$ cat src/rtl/sdram_pkg.sv
// Shared SDRAM controller definitions: burst-buffer FSM encodings and burst-length helpers.
package sdram_pkg;

   typedef enum logic [1:0] {W_FILL, W_REQ, W_BUSY} wr_state_e;
   typedef enum logic [1:0] {R_IDLE, R_REQ, R_FILL, R_DRAIN} rd_state_e;
   typedef enum logic [1:0] {H_NONE, H_WR, H_RD} arb_hold_e;

   function automatic bit bl_legal(input int unsigned bl);
      return (bl == 1) || (bl == 2) || (bl == 4) || (bl == 8);
   endfunction

   // Counter width for a burst index; a BL of 1 still gets a 1-bit counter.
   function automatic int unsigned cnt_w(input int unsigned bl);
      return (bl > 1) ? $clog2(bl) : 1;
   endfunction

endpackage

$ cat src/rtl/sdram_burst_buf_if.sv
// User-side write-beat, read-address and read-data channels of the SDRAM burst buffer.
interface sdram_burst_buf_if #(
   parameter int unsigned DATA_W = 16,
   parameter int unsigned ADDR_W = 24
);
   logic [DATA_W-1:0]   wr_data;
   logic [DATA_W/8-1:0] wr_strb;
   logic [ADDR_W-1:0]   wr_addr;
   logic                wr_last;
   logic                wr_valid;
   logic                wr_ready;
   logic [ADDR_W-1:0]   rd_addr;
   logic                rd_avalid;
   logic                rd_aready;
   logic [DATA_W-1:0]   rd_data;
   logic                rd_last;
   logic                rd_valid;
   logic                rd_ready;

   modport master (
      output wr_data, wr_strb, wr_addr, wr_last, wr_valid, rd_addr, rd_avalid, rd_ready,
      input  wr_ready, rd_aready, rd_data, rd_last, rd_valid
   );

   modport slave (
      input  wr_data, wr_strb, wr_addr, wr_last, wr_valid, rd_addr, rd_avalid, rd_ready,
      output wr_ready, rd_aready, rd_data, rd_last, rd_valid
   );
endinterface

$ cat src/rtl/sdram_rr_arb.sv
// Two-requester round-robin arbiter for the controller; a raised grant is held until acknowledged.
module sdram_rr_arb
   import sdram_pkg::*;
(
   input  logic clk,
   input  logic rst_n,
   input  logic req_wr,
   input  logic req_rd,
   input  logic ack_wr,
   input  logic ack_rd,
   input  logic busy,
   output logic gnt_wr,
   output logic gnt_rd
);
   arb_hold_e hold_q;
   logic      prio_rd_q;
   logic      contest;

   assign contest = (hold_q == H_NONE) && !busy && req_wr && req_rd;

   always_comb begin
      gnt_wr = 1'b0;
      gnt_rd = 1'b0;
      case (hold_q)
         H_WR:    gnt_wr = 1'b1;
         H_RD:    gnt_rd = 1'b1;
         default: begin
            if (!busy) begin
               if (contest) begin
                  gnt_rd = prio_rd_q;
                  gnt_wr = !prio_rd_q;
               end else begin
                  gnt_wr = req_wr;
                  gnt_rd = req_rd;
               end
            end
         end
      endcase
   end

   // Priority flips only on contested decisions, so uncontested traffic does not skew alternation.
   always_ff @(posedge clk or negedge rst_n) begin
      if (!rst_n) begin
         hold_q    <= H_NONE;
         prio_rd_q <= 1'b1;
      end else begin
         if (gnt_wr && !ack_wr)      hold_q <= H_WR;
         else if (gnt_rd && !ack_rd) hold_q <= H_RD;
         else                        hold_q <= H_NONE;
         if (contest) prio_rd_q <= !prio_rd_q;
      end
   end
endmodule

$ cat src/rtl/sdram_burst_buf.sv
// Burst buffer between a user beat stream and an SDRAM controller: one write and one read burst in flight.
module sdram_burst_buf
   import sdram_pkg::*;
#(
   parameter int unsigned DATA_W = 16,
   parameter int unsigned ADDR_W = 24,
   parameter int unsigned BL     = 4
) (
   input  logic                clk,
   input  logic                rst_n,
   sdram_burst_buf_if.slave    usr,
   output logic                sd_wr_req,
   input  logic                sd_wr_ack,
   output logic [ADDR_W-1:0]   sd_wr_addr,
   input  logic                sd_wr_dvalid,
   input  logic                sd_wr_done,
   output logic [DATA_W-1:0]   sd_dq_o,
   output logic [DATA_W/8-1:0] sd_dqm_o,
   output logic                sd_dq_oe,
   output logic                sd_rd_req,
   input  logic                sd_rd_ack,
   output logic [ADDR_W-1:0]   sd_rd_addr,
   input  logic [DATA_W-1:0]   sd_dq_i,
   input  logic                sd_rd_dvalid,
   input  logic                sd_rd_done
);
   localparam int unsigned   CW       = cnt_w(BL);
   localparam int unsigned   SW       = DATA_W / 8;
   localparam logic [CW-1:0] LAST_IDX = CW'(BL - 1);
   localparam logic [CW:0]   FILL_END = (CW + 1)'(BL);

   if (!bl_legal(BL) || (DATA_W % 8) != 0) begin : g_param_check
      $error("sdram_burst_buf: BL must be 1, 2, 4 or 8 and DATA_W a multiple of 8");
   end

   wr_state_e ws_q, ws_d;
   rd_state_e rs_q, rs_d;
   logic [CW-1:0]     wcnt_q, pidx_q, dcnt_q;
   logic [CW:0]       fcnt_q;
   logic [ADDR_W-1:0] waddr_q, raddr_q;
   logic [DATA_W-1:0] wmem [BL];
   logic [SW-1:0]     wmsk [BL];
   logic [DATA_W-1:0] rmem [BL];
   logic wr_fire, wr_end, rd_fire, rd_end, wr_acc, rd_acc;
   logic wr_ready_c, dq_oe_c, rd_aready_c, rd_valid_c;

   assign wr_fire = (ws_q == W_FILL) && usr.wr_valid;
   assign wr_end  = wr_fire && ((wcnt_q == LAST_IDX) || usr.wr_last);
   assign rd_fire = (rs_q == R_DRAIN) && usr.rd_ready;
   assign rd_end  = rd_fire && (dcnt_q == LAST_IDX);
   assign wr_acc  = sd_wr_req && sd_wr_ack;
   assign rd_acc  = sd_rd_req && sd_rd_ack;

   sdram_rr_arb u_arb (
      .clk    (clk),
      .rst_n  (rst_n),
      .req_wr (ws_q == W_REQ),
      .req_rd (rs_q == R_REQ),
      .ack_wr (sd_wr_ack),
      .ack_rd (sd_rd_ack),
      .busy   ((ws_q == W_BUSY) || (rs_q == R_FILL)),
      .gnt_wr (sd_wr_req),
      .gnt_rd (sd_rd_req)
   );

   always_ff @(posedge clk or negedge rst_n) begin
      if (!rst_n) begin
         ws_q <= W_FILL;
         rs_q <= R_IDLE;
      end else begin
         ws_q <= ws_d;
         rs_q <= rs_d;
      end
   end

   always_comb begin
      ws_d        = ws_q;
      rs_d        = rs_q;
      wr_ready_c  = (ws_q == W_FILL);
      dq_oe_c     = (ws_q == W_BUSY);
      rd_aready_c = (rs_q == R_IDLE);
      rd_valid_c  = (rs_q == R_DRAIN);
      case (ws_q)
         W_FILL:  if (wr_end) ws_d = W_REQ;
         W_REQ:   if (wr_acc) ws_d = W_BUSY;
         W_BUSY:  if (sd_wr_done) ws_d = W_FILL;
         default: ws_d = W_FILL;
      endcase
      case (rs_q)
         R_IDLE:  if (usr.rd_avalid) rs_d = R_REQ;
         R_REQ:   if (rd_acc) rs_d = R_FILL;
         R_FILL:  if (sd_rd_done) rs_d = R_DRAIN;
         R_DRAIN: if (rd_end) rs_d = R_IDLE;
         default: rs_d = R_IDLE;
      endcase
   end

   always_ff @(posedge clk or negedge rst_n) begin
      if (!rst_n) begin
         wcnt_q  <= '0;
         pidx_q  <= '0;
         fcnt_q  <= '0;
         dcnt_q  <= '0;
         waddr_q <= '0;
         raddr_q <= '0;
      end else begin
         if (wr_fire) begin
            wcnt_q <= wr_end ? '0 : wcnt_q + 1'b1;
            if (wcnt_q == '0) waddr_q <= usr.wr_addr;
         end
         if (ws_q == W_BUSY && sd_wr_done)
            pidx_q <= '0;
         else if (ws_q == W_BUSY && sd_wr_dvalid && pidx_q != LAST_IDX)
            pidx_q <= pidx_q + 1'b1;
         if (rs_q == R_IDLE && usr.rd_avalid) raddr_q <= usr.rd_addr;
         if (rs_q == R_FILL && sd_rd_done)
            fcnt_q <= '0;
         else if (rs_q == R_FILL && sd_rd_dvalid && fcnt_q != FILL_END)
            fcnt_q <= fcnt_q + 1'b1;
         if (rd_fire) dcnt_q <= rd_end ? '0 : dcnt_q + 1'b1;
      end
   end

   // Buffers are not reset; an early wr_last masks every entry above the final beat.
   always_ff @(posedge clk) begin
      if (wr_fire) begin
         for (int unsigned i = 0; i < BL; i++) begin
            if (i == 32'(wcnt_q)) begin
               wmem[i] <= usr.wr_data;
               wmsk[i] <= ~usr.wr_strb;
            end else if (usr.wr_last && i > 32'(wcnt_q)) begin
               wmsk[i] <= '1;
            end
         end
      end
      if (rs_q == R_FILL && sd_rd_dvalid) begin
         for (int unsigned i = 0; i < BL; i++)
            if (i == 32'(fcnt_q)) rmem[i] <= sd_dq_i;
      end
   end

   assign usr.wr_ready  = wr_ready_c;
   assign usr.rd_aready = rd_aready_c;
   assign usr.rd_valid  = rd_valid_c;
   assign usr.rd_data   = rmem[dcnt_q];
   assign usr.rd_last   = rd_valid_c && (dcnt_q == LAST_IDX);
   assign sd_dq_oe      = dq_oe_c;
   assign sd_dq_o       = wmem[pidx_q];
   assign sd_dqm_o      = wmsk[pidx_q];
   assign sd_wr_addr    = waddr_q;
   assign sd_rd_addr    = raddr_q;
endmodule

$ cat src/flat_wrapper.sv
// flat-port wrapper written by rule: the top's interface ports become plain ports
module sdram_burst_buf_flat import sdram_pkg::*;
#(
   parameter int unsigned DATA_W = 16,
   parameter int unsigned ADDR_W = 24,
   parameter int unsigned BL     = 4
)
  (clk, rst_n, sd_wr_req, sd_wr_ack, sd_wr_addr, sd_wr_dvalid, sd_wr_done, sd_dq_o, sd_dqm_o, sd_dq_oe, sd_rd_req, sd_rd_ack, sd_rd_addr, sd_dq_i, sd_rd_dvalid, sd_rd_done, usr_wr_data, usr_wr_strb, usr_wr_addr, usr_wr_last, usr_wr_valid, usr_rd_addr, usr_rd_avalid, usr_rd_ready, usr_wr_ready, usr_rd_aready, usr_rd_data, usr_rd_last, usr_rd_valid);
  sdram_burst_buf_if #(.DATA_W(DATA_W), .ADDR_W(ADDR_W)) usr_i ();
  input  logic clk;
  input  logic rst_n;
  output logic sd_wr_req;
  input  logic sd_wr_ack;
  output logic [ADDR_W-1:0] sd_wr_addr;
  input  logic sd_wr_dvalid;
  input  logic sd_wr_done;
  output logic [DATA_W-1:0] sd_dq_o;
  output logic [DATA_W/8-1:0] sd_dqm_o;
  output logic sd_dq_oe;
  output logic sd_rd_req;
  input  logic sd_rd_ack;
  output logic [ADDR_W-1:0] sd_rd_addr;
  input  logic [DATA_W-1:0] sd_dq_i;
  input  logic sd_rd_dvalid;
  input  logic sd_rd_done;
  input wire logic [$bits(usr_i.wr_data)-1:0] usr_wr_data;
  input wire logic [$bits(usr_i.wr_strb)-1:0] usr_wr_strb;
  input wire logic [$bits(usr_i.wr_addr)-1:0] usr_wr_addr;
  input wire logic [$bits(usr_i.wr_last)-1:0] usr_wr_last;
  input wire logic [$bits(usr_i.wr_valid)-1:0] usr_wr_valid;
  input wire logic [$bits(usr_i.rd_addr)-1:0] usr_rd_addr;
  input wire logic [$bits(usr_i.rd_avalid)-1:0] usr_rd_avalid;
  input wire logic [$bits(usr_i.rd_ready)-1:0] usr_rd_ready;
  output wire logic [$bits(usr_i.wr_ready)-1:0] usr_wr_ready;
  output wire logic [$bits(usr_i.rd_aready)-1:0] usr_rd_aready;
  output wire logic [$bits(usr_i.rd_data)-1:0] usr_rd_data;
  output wire logic [$bits(usr_i.rd_last)-1:0] usr_rd_last;
  output wire logic [$bits(usr_i.rd_valid)-1:0] usr_rd_valid;
  assign usr_i.wr_data = usr_wr_data;
  assign usr_i.wr_strb = usr_wr_strb;
  assign usr_i.wr_addr = usr_wr_addr;
  assign usr_i.wr_last = usr_wr_last;
  assign usr_i.wr_valid = usr_wr_valid;
  assign usr_i.rd_addr = usr_rd_addr;
  assign usr_i.rd_avalid = usr_rd_avalid;
  assign usr_i.rd_ready = usr_rd_ready;
  assign usr_wr_ready = usr_i.wr_ready;
  assign usr_rd_aready = usr_i.rd_aready;
  assign usr_rd_data = usr_i.rd_data;
  assign usr_rd_last = usr_i.rd_last;
  assign usr_rd_valid = usr_i.rd_valid;
  sdram_burst_buf #(.DATA_W(DATA_W), .ADDR_W(ADDR_W), .BL(BL)) u_core (.clk(clk), .rst_n(rst_n), .usr(usr_i), .sd_wr_req(sd_wr_req), .sd_wr_ack(sd_wr_ack), .sd_wr_addr(sd_wr_addr), .sd_wr_dvalid(sd_wr_dvalid), .sd_wr_done(sd_wr_done), .sd_dq_o(sd_dq_o), .sd_dqm_o(sd_dqm_o), .sd_dq_oe(sd_dq_oe), .sd_rd_req(sd_rd_req), .sd_rd_ack(sd_rd_ack), .sd_rd_addr(sd_rd_addr), .sd_dq_i(sd_dq_i), .sd_rd_dvalid(sd_rd_dvalid), .sd_rd_done(sd_rd_done));
endmodule
$ cat config.mk
export PLATFORM = asap7
export DESIGN_NAME = sdram_burst_buf_flat
export DESIGN_NICKNAME = d
export VERILOG_FILES = /design/src/rtl/sdram_pkg.sv /design/src/rtl/sdram_burst_buf_if.sv /design/src/rtl/sdram_rr_arb.sv /design/src/rtl/sdram_burst_buf.sv /design/src/flat_wrapper.sv
export SDC_FILE = /design/constraint.sdc
export NUM_CORES = 1
export LEC_CHECK = 0
export ABC_AREA = 1
export BUFFER_PORTS_ARGS = -buffer_cell BUFx2_ASAP7_75t_R
export CELL_PAD_IN_SITES_DETAIL_PLACEMENT = 0
export CELL_PAD_IN_SITES_GLOBAL_PLACEMENT = 1
export CORE_ASPECT_RATIO = 1.4
export CORE_MARGIN = 2
export CORE_UTILIZATION = 40
export CORNER = TC
export CTS_CLUSTER_SIZE = 14
export DETAILED_ROUTE_END_ITERATION = 16
export PLACE_DENSITY_LB_ADDON = 0.1
export SLEW_MARGIN = 30
export SYNTH_ARGS = -nofsm -noshare
export SYNTH_HDL_FRONTEND = slang
export SYNTH_HIERARCHICAL = 1
export SYNTH_MINIMUM_KEEP_SIZE = 0
export SYNTH_SLANG_ARGS = --single-unit
$ cat constraint.sdc
# times in ps, capacitances in fF
create_clock -name clk -period 370 [get_ports clk]
set_clock_uncertainty 5 [all_clocks]
set_input_delay 0 -clock clk [delete_from_list [all_inputs] [get_ports clk]]
set_output_delay 0 -clock clk [all_outputs]
set_load 1 [all_outputs]
==> results of run 1 <==
==> routing by layer <==
| metal | track usage | wire, µm | up-vias |
|---|---|---|---|
| M6 | 0 | 0 | 0 |
| M7 | 0 | 0 | - |
| M4 | 0.0243 | 258 | 97 |
| M1 | - | - | 4607 |
| M5 | 0.0251 | 145 | 4 |
| M2 | 0.167 | 1320 | 6099 |
| M3 | 0.169 | 1800 | 493 |
==> worst max-delay path, stage by stage (launching register included) <==
cell and delay (ps):
DFFASRHQNx1 55, BUFx3 32, INVx1 26, NOR2x1 52, AO22x1 47, AO21x1 28
BUFx2 24
==> cells in the mapped netlist, types with 2 or more instances <==
cell and number:
AOI22x1 18, AOI21x1 11, BUFx3 6, INVx2 4, DFFASRHQNx1 64, NAND2x2 6, AND3x1 45, OAI21x1 117
BUFx2 47, AND2x2 8, AND2x4 2, DFFHQNx1 136, XOR2x2 2, INVx1 169, NOR2x2 6, BUFx12f 2
OA21x2 34, NOR2x1 74, NAND3x1 8, NAND2x1 91, AO21x1 159, AO22x1 16, BUFx6f 3, TIEHIx1 2
==> final cells by class <==
type                    count  area, µm²  share of cell area
clock inverters            10       1.91             0.00973
clock buffers              21       6.74              0.0343
well taps                 160       4.67              0.0238
flip-flops and latches    200       63.9               0.326
repair buffers            641       47.7               0.243
multi-input cells         604       60.8               0.310
inverters                 174       7.74              0.0394
tie cells                  64       2.80              0.0143
==> kinds of logic after synthesis <==
logic type | after synthesis
other cells | 2
xor+xnor | 2
flops | 200
simple gates | 244
buf+inv | 233
compound gates | 358
==> what timing repair did <==
action                                  CTS  global route
setup buffers                             2             0
hold buffers                            290           141
endpoints found under the setup margin   12             0
hold endpoints to repair                228            70
==> worst paths after layout <==
check	depth (start not counted)	end	start
hold / removal	6	u_core/wmsk[3][0]$_SDFFCE_PP1P_	usr_wr_last
setup / recovery	6	usr_rd_data[15]	u_core/dcnt_q[0]$_DFFE_PN0P_
setup reg to reg	8	u_core/rmem[1][4]$_DFFE_PP_	u_core/rs_q[1]$_DFFE_PN0P_
max in group asynchronous	7	u_core/sd_wr_addr[14]$_DFFE_PN0P_	rst_n
hold reg to reg	3	u_core/rmem[2][13]$_DFFE_PP_	u_core/rmem[2][13]$_DFFE_PP_
min in group asynchronous	6	u_core/sd_wr_addr[7]$_DFFE_PN0P_	rst_n
==> layout by cell type (no fill, tap or decap), drive strengths merged <==
master       n
AND2        10
AND3        46
AO21       159
AO22        16
AO31         1
AO32         1
AOI21       11
AOI211       1
AOI22       18
BUF        662
CKINVDC      4
DFFASRHQN   64
DFFHQN     136
INV        180
NAND2       97
NAND3        8
NOR2        80
NOR3         1
OA21        34
OAI21      117
OR2          1
OR4          1
TIEHI       64
XOR2         2
==> report_power, final <==
group          switching (mW)  internal (mW)  total, mW  leakage (nW)
sequential              0.184           1.17       1.36          42.0
clock                   0.283          0.410      0.692          12.1
combinational           0.954          0.948       1.90           104
==> state kept, by name, summed over array words and instances (netlist names) <==
signal                  count
u_core/sd_wr_addr          24
u_core/fcnt_q               3
u_core/sd_rd_addr          24
u_core/rs_q                 2
u_core/wcnt_q               2
u_core/u_arb/prio_rd_q      1
u_core/dcnt_q               2
u_core/wmem                64
u_core/u_arb/hold_q         2
u_core/ws_q                 2
u_core/rmem                64
u_core/wmsk                 8
u_core/pidx_q               2
==> stage by stage <==
| step | cell area, µm² | util | hold slack, ps | setup slack [ps] |
|---|---|---|---|---|
| floorplan | 140 | - | -31.7 | 91.7 |
| global placement | 156 | 0.463 | 19.4 | 70.7 |
| detailed placement | 156 | 0.463 | 19.1 | 68.8 |
| CTS | 186 | 0.552 | -55.2 | 13.3 |
| global route | 196 | 0.582 | 0.441 | 3.83 |
| finish | 196 | 0.582 | 2.00 | 18.0 |
==> flow_metrics.env, run 1 <==
export IMPL_path_max_fanout=16
export IMPL_synthXorXnorAreaFrac=0.00233
export IMPL_port_buffers=182
export IMPL_antenna_diode_count=0
export IMPL_drt_first_pass_iters=4
export IMPL_die_h_um=25.9
export IMPL_nets=1796
export IMPL_critical_path_arrival_ps=347
export IMPL_hold_class="primary input to flip-flop"
export IMPL_synth_warnings=34
export IMPL_synthAdderAreaFrac=0
export IMPL_rsz0062_at_grt="no"
export IMPL_fillers=1847
export IMPL_ys_ff_latch=200
export IMPL_grt_max_degree=61
export IMPL_synth_flop_cell="DFFHQNx1"
export IMPL_instances_no_fill=1874
export IMPL_grt_pass1_wl_mm=5.22
export IMPL_yosysTopAreaCellShare=0.288
export IMPL_synth_comb_area_leader="compound AO/OA/AOI/OAI gates"
export IMPL_place_congestion=0.543
export IMPL_slew_headroom=0.575
export IMPL_grt_pass1_vias=10022
export IMPL_syn2layout_area_growth_pct=42.6
export IMPL_drt_antenna_violating_nets=0
export IMPL_setup_tns_ps=0
export IMPL_hold_viol_final=0
export IMPL_route_vias_total=11300
export IMPL_wirelength_mm=3.53
export IMPL_critical_path_required_ps=365
export IMPL_clockRootBuffer="BUFx8"
export IMPL_synthTopCellsByArea="DFFHQNx1 29%, DFFASRHQNx1 18%, AO21x1 10%"
export IMPL_fin_crit_sh=0.951
export IMPL_cts_sinks=200
export IMPL_p_leak_nw=158
export IMPL_tightest_slew_ps=136
export IMPL_numCtsBuffers=17
export IMPL_ir_drop_v=0.00747
export IMPL_max_cap_violations=0
export IMPL_p_per_area_nw_per_um2=20100
export IMPL_max_freq_ghz=2.84
export IMPL_endpoint_kind="output port"
export IMPL_netlist_area_um2=138
export IMPL_cts_clk_slew_worst_paths_ps=15
export IMPL_htreeDepth=4
export IMPL_ctsResizeCount=0
export IMPL_wl_per_cell_um=1.88
export IMPL_core_area_um2=337
export IMPL_min_period_ps=352
export IMPL_dp_hpwl_mm=2.36
export IMPL_synthSimpleGateAreaFrac=0.167
export IMPL_drive_gt1_frac=0.431
export IMPL_critPathKind="flip-flop to output port"
export IMPL_initial_core_util=0.408
export IMPL_drt_initial_drc_count=195
export IMPL_r2r_slack_ps=38
export IMPL_synth_avg_cell_area_um2=0.132
export IMPL_startpoint_type="flip-flop"
export IMPL_drv_slew=0
export IMPL_cts_buffer_depth=2
export IMPL_viasPerCell=6.03
export IMPL_dieWidth_um=19.7
export IMPL_grt_usage=0.0796
export IMPL_ys_seq_area_frac=0.465
export IMPL_syn_inst=1039
export IMPL_boundaryPins=183
export IMPL_synth_compound_area_frac=0.273
export IMPL_rows=80
export IMPL_yosysUniqueCellTypes=33
export IMPL_overflow=0
export IMPL_synth_area_leader_cell="DFFHQNx1"
export IMPL_die_area_um2=510
export IMPL_total_power_mw=3.95
export IMPL_synthArstFlopShare=0.320
export IMPL_clk_latency_ps=81
export IMPL_dp_cells=1410
export IMPL_cts_tree="built"
export IMPL_drc=0
export IMPL_finalSetupViolations=0
export IMPL_outcome="complete, no violations"
Note: power is estimated with default switching activity, not from simulation.
==> inputs of run 2 (changes only) <==
CORE_MARGIN = not set   (was 2)
clock period = 400 ps   (was 370 ps; I/O delays follow)
==> flow_metrics.env, run 2 (synthesized netlist as in run 1, its figures left out) <==
export IMPL_path_max_fanout=8
export IMPL_endpoint_kind="output port"
export IMPL_finalSetupViolations=0
export IMPL_outcome="finished with violations"
export IMPL_max_freq_ghz=2.75
export IMPL_boundaryPins=183
export IMPL_use_m3=0.206
export IMPL_rsz0062_at_grt="no"
export IMPL_hold_viol_final=2
export IMPL_min_to="u_core/wmsk[3][0]$_SDFFCE_PP1P_"
export IMPL_grt_busiest_layer="M3"
export IMPL_fin_crit_sh=0.908
export IMPL_overflow=0
export IMPL_rows=80
export IMPL_antenna_diode_count=0
export IMPL_dpl_cell_area_um2=155
export IMPL_cts_clk_slew_worst_paths_ps=16
export IMPL_syn2layout_area_growth_pct=41.5
export IMPL_ir_drop_v=0.00755
export IMPL_drt_first_pass_iters=3
export IMPL_viasPerCell=5.94
export IMPL_wl_per_cell_um=1.79
export IMPL_p_leak_nw=157
export IMPL_total_power_mw=3.64
export IMPL_final_common_cell="BUFx2"
export IMPL_clk_latency_ps=81
export IMPL_top_regs="u_core/rmem x64, u_core/wmem x64"
export IMPL_startpoint_type="flip-flop"
export IMPL_grt_max_degree=61
export IMPL_initial_core_util=0.408
export IMPL_drt_initial_drc_count=155
export IMPL_dieWidth_um=17.7
export IMPL_fillers=1837
export IMPL_timing_hold_ws_ps=-0.695
export IMPL_setup_tns_ps=0
export IMPL_place_congestion=0.545
export IMPL_min_period_ps=363
export IMPL_wirelength_mm=3.34
export IMPL_htreeDepth=4
export IMPL_numCtsBuffers=17
export IMPL_drt_antenna_violating_nets=0
export IMPL_ctsResizeCount=0
export IMPL_route_vias_total=11080
export IMPL_reg2reg_depth=8
export IMPL_r2r_start="u_core/rs_q[1]$_DFFE_PN0P_"
export IMPL_cts_buffer_depth=2
export IMPL_core_area_um2=337
export IMPL_drv_slew=0
export IMPL_holdPathStages=6
export IMPL_nets=1787
export IMPL_critPathKind="flip-flop to output port"
export IMPL_r2r_slack_ps=48
export IMPL_r2r_end="u_core/rmem[1][0]$_DFFE_PP_"
export IMPL_grt_usage=0.0927
export IMPL_clockRootBuffer="BUFx8"
export IMPL_p_per_area_nw_per_um2=18700
export IMPL_critical_path_required_ps=395
export IMPL_violations="hold timing"
export IMPL_m4_usage=0.0236
export IMPL_hold_class="primary input to flip-flop"
export IMPL_drive_gt1_frac=0.428
export IMPL_die_h_um=23.9
export IMPL_cts_tree="built"
export IMPL_dp_hpwl_mm=2.11
export IMPL_critical_path_arrival_ps=358
export IMPL_slew_headroom=0.381
export IMPL_min_from="usr_wr_last"
export IMPL_cts_sinks=200
export IMPL_grt_pass1_wl_mm=5.09
export IMPL_max_cap_violations=0
export IMPL_final_cell_mix="611 x BUFx2, 169 x INVx1, 159 x AO21x1"
export IMPL_fin_area_um2=195
export IMPL_die_area_um2=423
export IMPL_grt_pass1_vias=10085
export IMPL_regArea_um2=63.9
export IMPL_port_buffers=182
export IMPL_grt_util_m2=0.192
export IMPL_multiInputGateArea_um2=60.8
export IMPL_tightest_slew_ps=198
export IMPL_drc=0
run 2: cell count changes in the layout (fill, tap and decap cells not counted), moves of 2 or more:
cell and delta:
BUFx10 +4, BUFx3 -2, BUFx2 -2, BUFx6f -5
run 2: through the flow:
| stage | cells | util | worst slack [ps] | hold slack, ps |
|---|---|---|---|---|
| 2_1_floorplan | 1101 | - | 122 | -31.7 |
| 3_3_place_gp | 1405 | 0.461 | 85.1 | 16.0 |
| 3_5_place_dp | 1405 | 0.461 | 80.1 | 16.9 |
| 4_1_cts | 1725 | 0.547 | 33.0 | -56.8 |
| 5_1_grt | 1866 | 0.578 | 21.9 | -0.103 |
| 6_report | 1866 | 0.578 | 36.8 | -0.695 |
run 2: power by group:
part	internal [mW]	switching, mW	total (mW)
Combinational	0.864	0.868	1.73
Clock	0.391	0.255	0.646
Sequential	1.08	0.174	1.26
Total	2.34	1.30	3.64
run 2: repair_timing:
item	CTS	global route
hold buffers	288	141
setup buffers	0	0
hold endpoints to repair	235	124
run 2: how the worst max path moves through the flow:
stage / from / slack, ps / cells after the start / endpoint
CTS: u_core/rs_q[0]$_DFFE_PN0P_ / 33 / 8 / sd_wr_req
finish: u_core/rs_q[0]$_DFFE_PN0P_ / 37 / 8 / sd_wr_req
global placement: u_core/rs_q[1]$_DFFE_PN0P_ / 85 / 6 / u_core/rmem[1][1]$_DFFE_PP_
detailed placement: u_core/rs_q[0]$_DFFE_PN0P_ / 80 / 10 / u_core/rs_q[1]$_DFFE_PN0P_
global route: u_core/rs_q[0]$_DFFE_PN0P_ / 22 / 8 / sd_wr_req
floorplan: u_core/rs_q[0]$_DFFE_PN0P_ / 122 / 11 / u_core/rs_q[1]$_DFFE_PN0P_
run 2: cell type report:
cell class,count,share of cell area
clock buffers,24,0.0365
clock inverters,8,0.00524
inverters,174,0.0398
multi-input cells,604,0.312
flip-flops and latches,200,0.328
well taps,160,0.0240
tie cells,64,0.0144
repair buffers,632,0.239
run 2: per-layer routing:
layer	share of wire	wire length, µm
M5	0.032	106
M2	0.37	1250
M6	0	0
M3	0.53	1780
M7	0	0
M4	0.060	199
run 2: worst max-delay path, stage by stage (launching register included):
cell	delay, ps
DFFASRHQNx1	100
INVx6	23
NOR2x2	17
AO21x1	35
NOR2x2	19
AND2x4	21
OAI21x1	13
NAND2x1	20
BUFx2	25
==> inputs of run 3 (changes only) <==
clock period = 340 ps   (was 400 ps; I/O delays follow)
==> flow_metrics.env, run 3 (synthesized netlist as in run 1, its figures left out) <==
export IMPL_outcome="complete, no violations"
export IMPL_hold_class="primary input to flip-flop"
export IMPL_setup_tns_ps=0
export IMPL_die_area_um2=423
export IMPL_endpoint_kind="output port"
export IMPL_max_freq_ghz=3.06
export IMPL_die_h_um=23.9
export IMPL_path_buf_inv=2
export IMPL_dieWidth_um=17.7
export IMPL_rsz0062_at_grt="no"
export IMPL_swShare=0.354
export IMPL_tightest_slew_ps=189
export IMPL_cts_buffer_depth=2
export IMPL_dp_hpwl_mm=2.19
export IMPL_drt_antenna_violating_nets=0
export IMPL_top_regs="u_core/rmem x64, u_core/wmem x64"
export IMPL_fin_crit_sh=0.962
export IMPL_overflow=0
export IMPL_route_vias_total=11364
export IMPL_fin_area_um2=198
export IMPL_drive_gt1_frac=0.438
export IMPL_numCtsBuffers=17
export IMPL_startpoint_type="flip-flop"
export IMPL_critPathKind="flip-flop to output port"
export IMPL_grt_pass1_vias=10534
export IMPL_grt_usage=0.0942
export IMPL_crit_family="flip-flops"
export IMPL_power_frac_comb=0.482
export IMPL_regArea_um2=63.9
export IMPL_intPower_mw=2.80
export IMPL_hold_viol_final=0
export IMPL_drc=0
export IMPL_drt_first_pass_iters=4
export IMPL_drt_initial_drc_count=169
export IMPL_boundaryPins=183
export IMPL_rows=80
export IMPL_grt_pass1_wl_mm=5.19
export IMPL_crit_chain="INVx1 -> NOR2x2 -> AO22x1 -> AO21x1 -> BUFx2"
export IMPL_max_cap_violations=0
export IMPL_wirelength_mm=3.38
export IMPL_cp_slowest_cell="DFFASRHQNx1"
export IMPL_fillers=1891
export IMPL_clockRootBuffer="BUFx8"
export IMPL_p_clk_frac=0.178
export IMPL_nets=1811
export IMPL_cts_tree="built"
export IMPL_cts_sinks=200
export IMPL_viasPerCell=6.01
export IMPL_finalSetupViolations=0
export IMPL_htreeDepth=4
export IMPL_p_per_area_nw_per_um2=21900
export IMPL_crit_path_max_incr_delay_ps=78
export IMPL_antenna_diode_count=0
export IMPL_core_area_um2=337
export IMPL_path_max_fanout=16
export IMPL_grt_max_degree=56
export IMPL_place_congestion=0.540
export IMPL_syn2layout_area_growth_pct=43.7
export IMPL_cts_clk_slew_worst_paths_ps=15
export IMPL_total_power_mw=4.33
export IMPL_drv_slew=0
export IMPL_port_buffers=182
export IMPL_min_period_ps=327
export IMPL_critical_path_required_ps=335
export IMPL_ir_drop_v=0.00886
export IMPL_critical_path_arrival_ps=322
export IMPL_wl_per_cell_um=1.79
export IMPL_slew_headroom=0.409
export IMPL_p_leak_nw=161
export IMPL_final_common_cell="BUFx2"
export IMPL_netSwitchingPower_mw=1.53
export IMPL_multiInputGateArea_um2=61.0
export IMPL_initial_core_util=0.408
export IMPL_clk_latency_ps=86
export IMPL_final_cell_mix="623 x BUFx2, 168 x INVx1, 158 x AO21x1"
export IMPL_pwr_share_seq=0.340
export IMPL_dpl_cell_area_um2=157
==> run 3: changes by cell type in the layout (fill, tap and decap cells not counted), sizes merged <==
| cell | delta |
|---|---|
| INV | -1 |
| CKINVDC | +1 |
| BUF | +24 |
==> run 3: final timing paths <==
path | startpoint | end | slack (ps) | depth (start not counted)
worst max register to register | u_core/ws_q[1]$_DFFE_PN0P_ | u_core/wmem[0][9]$_DFFE_PP_ | 21 | 5
worst max-delay path | u_core/dcnt_q[0]$_DFFE_PN0P_ | usr_rd_data[14] | 13 | 5
worst min register to register | u_core/wmsk[2][1]$_SDFFE_PP1P_ | u_core/wmsk[2][1]$_SDFFE_PP1P_ | 47 | 1
min in group asynchronous | rst_n | u_core/sd_rd_addr[9]$_DFFE_PN0P_ | 7 | 7
max in group asynchronous | rst_n | u_core/u_arb/prio_rd_q$_DFFE_PN1P_ | 208 | 6
worst min-delay path | sd_wr_done | u_core/pidx_q[1]$_DFFE_PN0P_ | 2 | 7
==> run 3: final cells by class <==
class                      count  share of cell area
clock buffer                  24              0.0369
clock inverter                 8             0.00605
timing repair buffer         656               0.248
tap                          160              0.0236
inverter                     174              0.0392
tie                           64              0.0142
multi-input combinational    604               0.308
sequential                   200               0.323
==> run 3: metrics by stage <==
stage / setup slack, ps / utilization / hold slack, ps / std cells
finish: 13.0 / 0.587 / 1.75 / 1890
global route: 0.432 / 0.587 / 0.0600 / 1890
CTS: 8.47 / 0.555 / -54.9 / 1743
global placement: 50.3 / 0.464 / 16.4 / 1413
detailed placement: 46.9 / 0.464 / 16.3 / 1413
floorplan: 61.7 / - / -31.7 / 1101
==> run 3: layer usage <==
| layer | track usage | wire length [µm] | vias up |
|---|---|---|---|
| M7 | 0 | 0 | - |
| M6 | 0 | 0 | 0 |
| M5 | 0.0290 | 111 | 0 |
| M4 | 0.0236 | 206 | 106 |
| M3 | 0.209 | 1800 | 468 |
| M2 | 0.195 | 1260 | 6152 |
| M1 | - | - | 4638 |
==> run 3: power by group through the flow <==
stage | Sequential [mW] | Combinational (mW) | Clock, mW
floorplan | 1.46 | 1.42 | 0
global placement | 1.50 | 1.78 | 0
detailed placement | 1.50 | 1.79 | 0
CTS | 1.47 | 2.01 | 0.781
global route | 1.49 | 2.21 | 0.800
finish | 1.47 | 2.09 | 0.771
==> run 3: what timing repair did <==
action | in CTS | in global routing
setup endpoints to repair | 30 | 1
hold endpoints to repair | 235 | 97
hold buffers | 293 | 147
gates resized for setup | 2 | 2
setup buffers | 5 | 0
==> run 3: worst reg2reg max path, stage delays in order (launching register included) <==
cell and delay (ps):
DFFASRHQNx1 73, NAND2x1 32, NOR2x2 35, NAND2x1 40
BUFx10 42, OA21x2 69
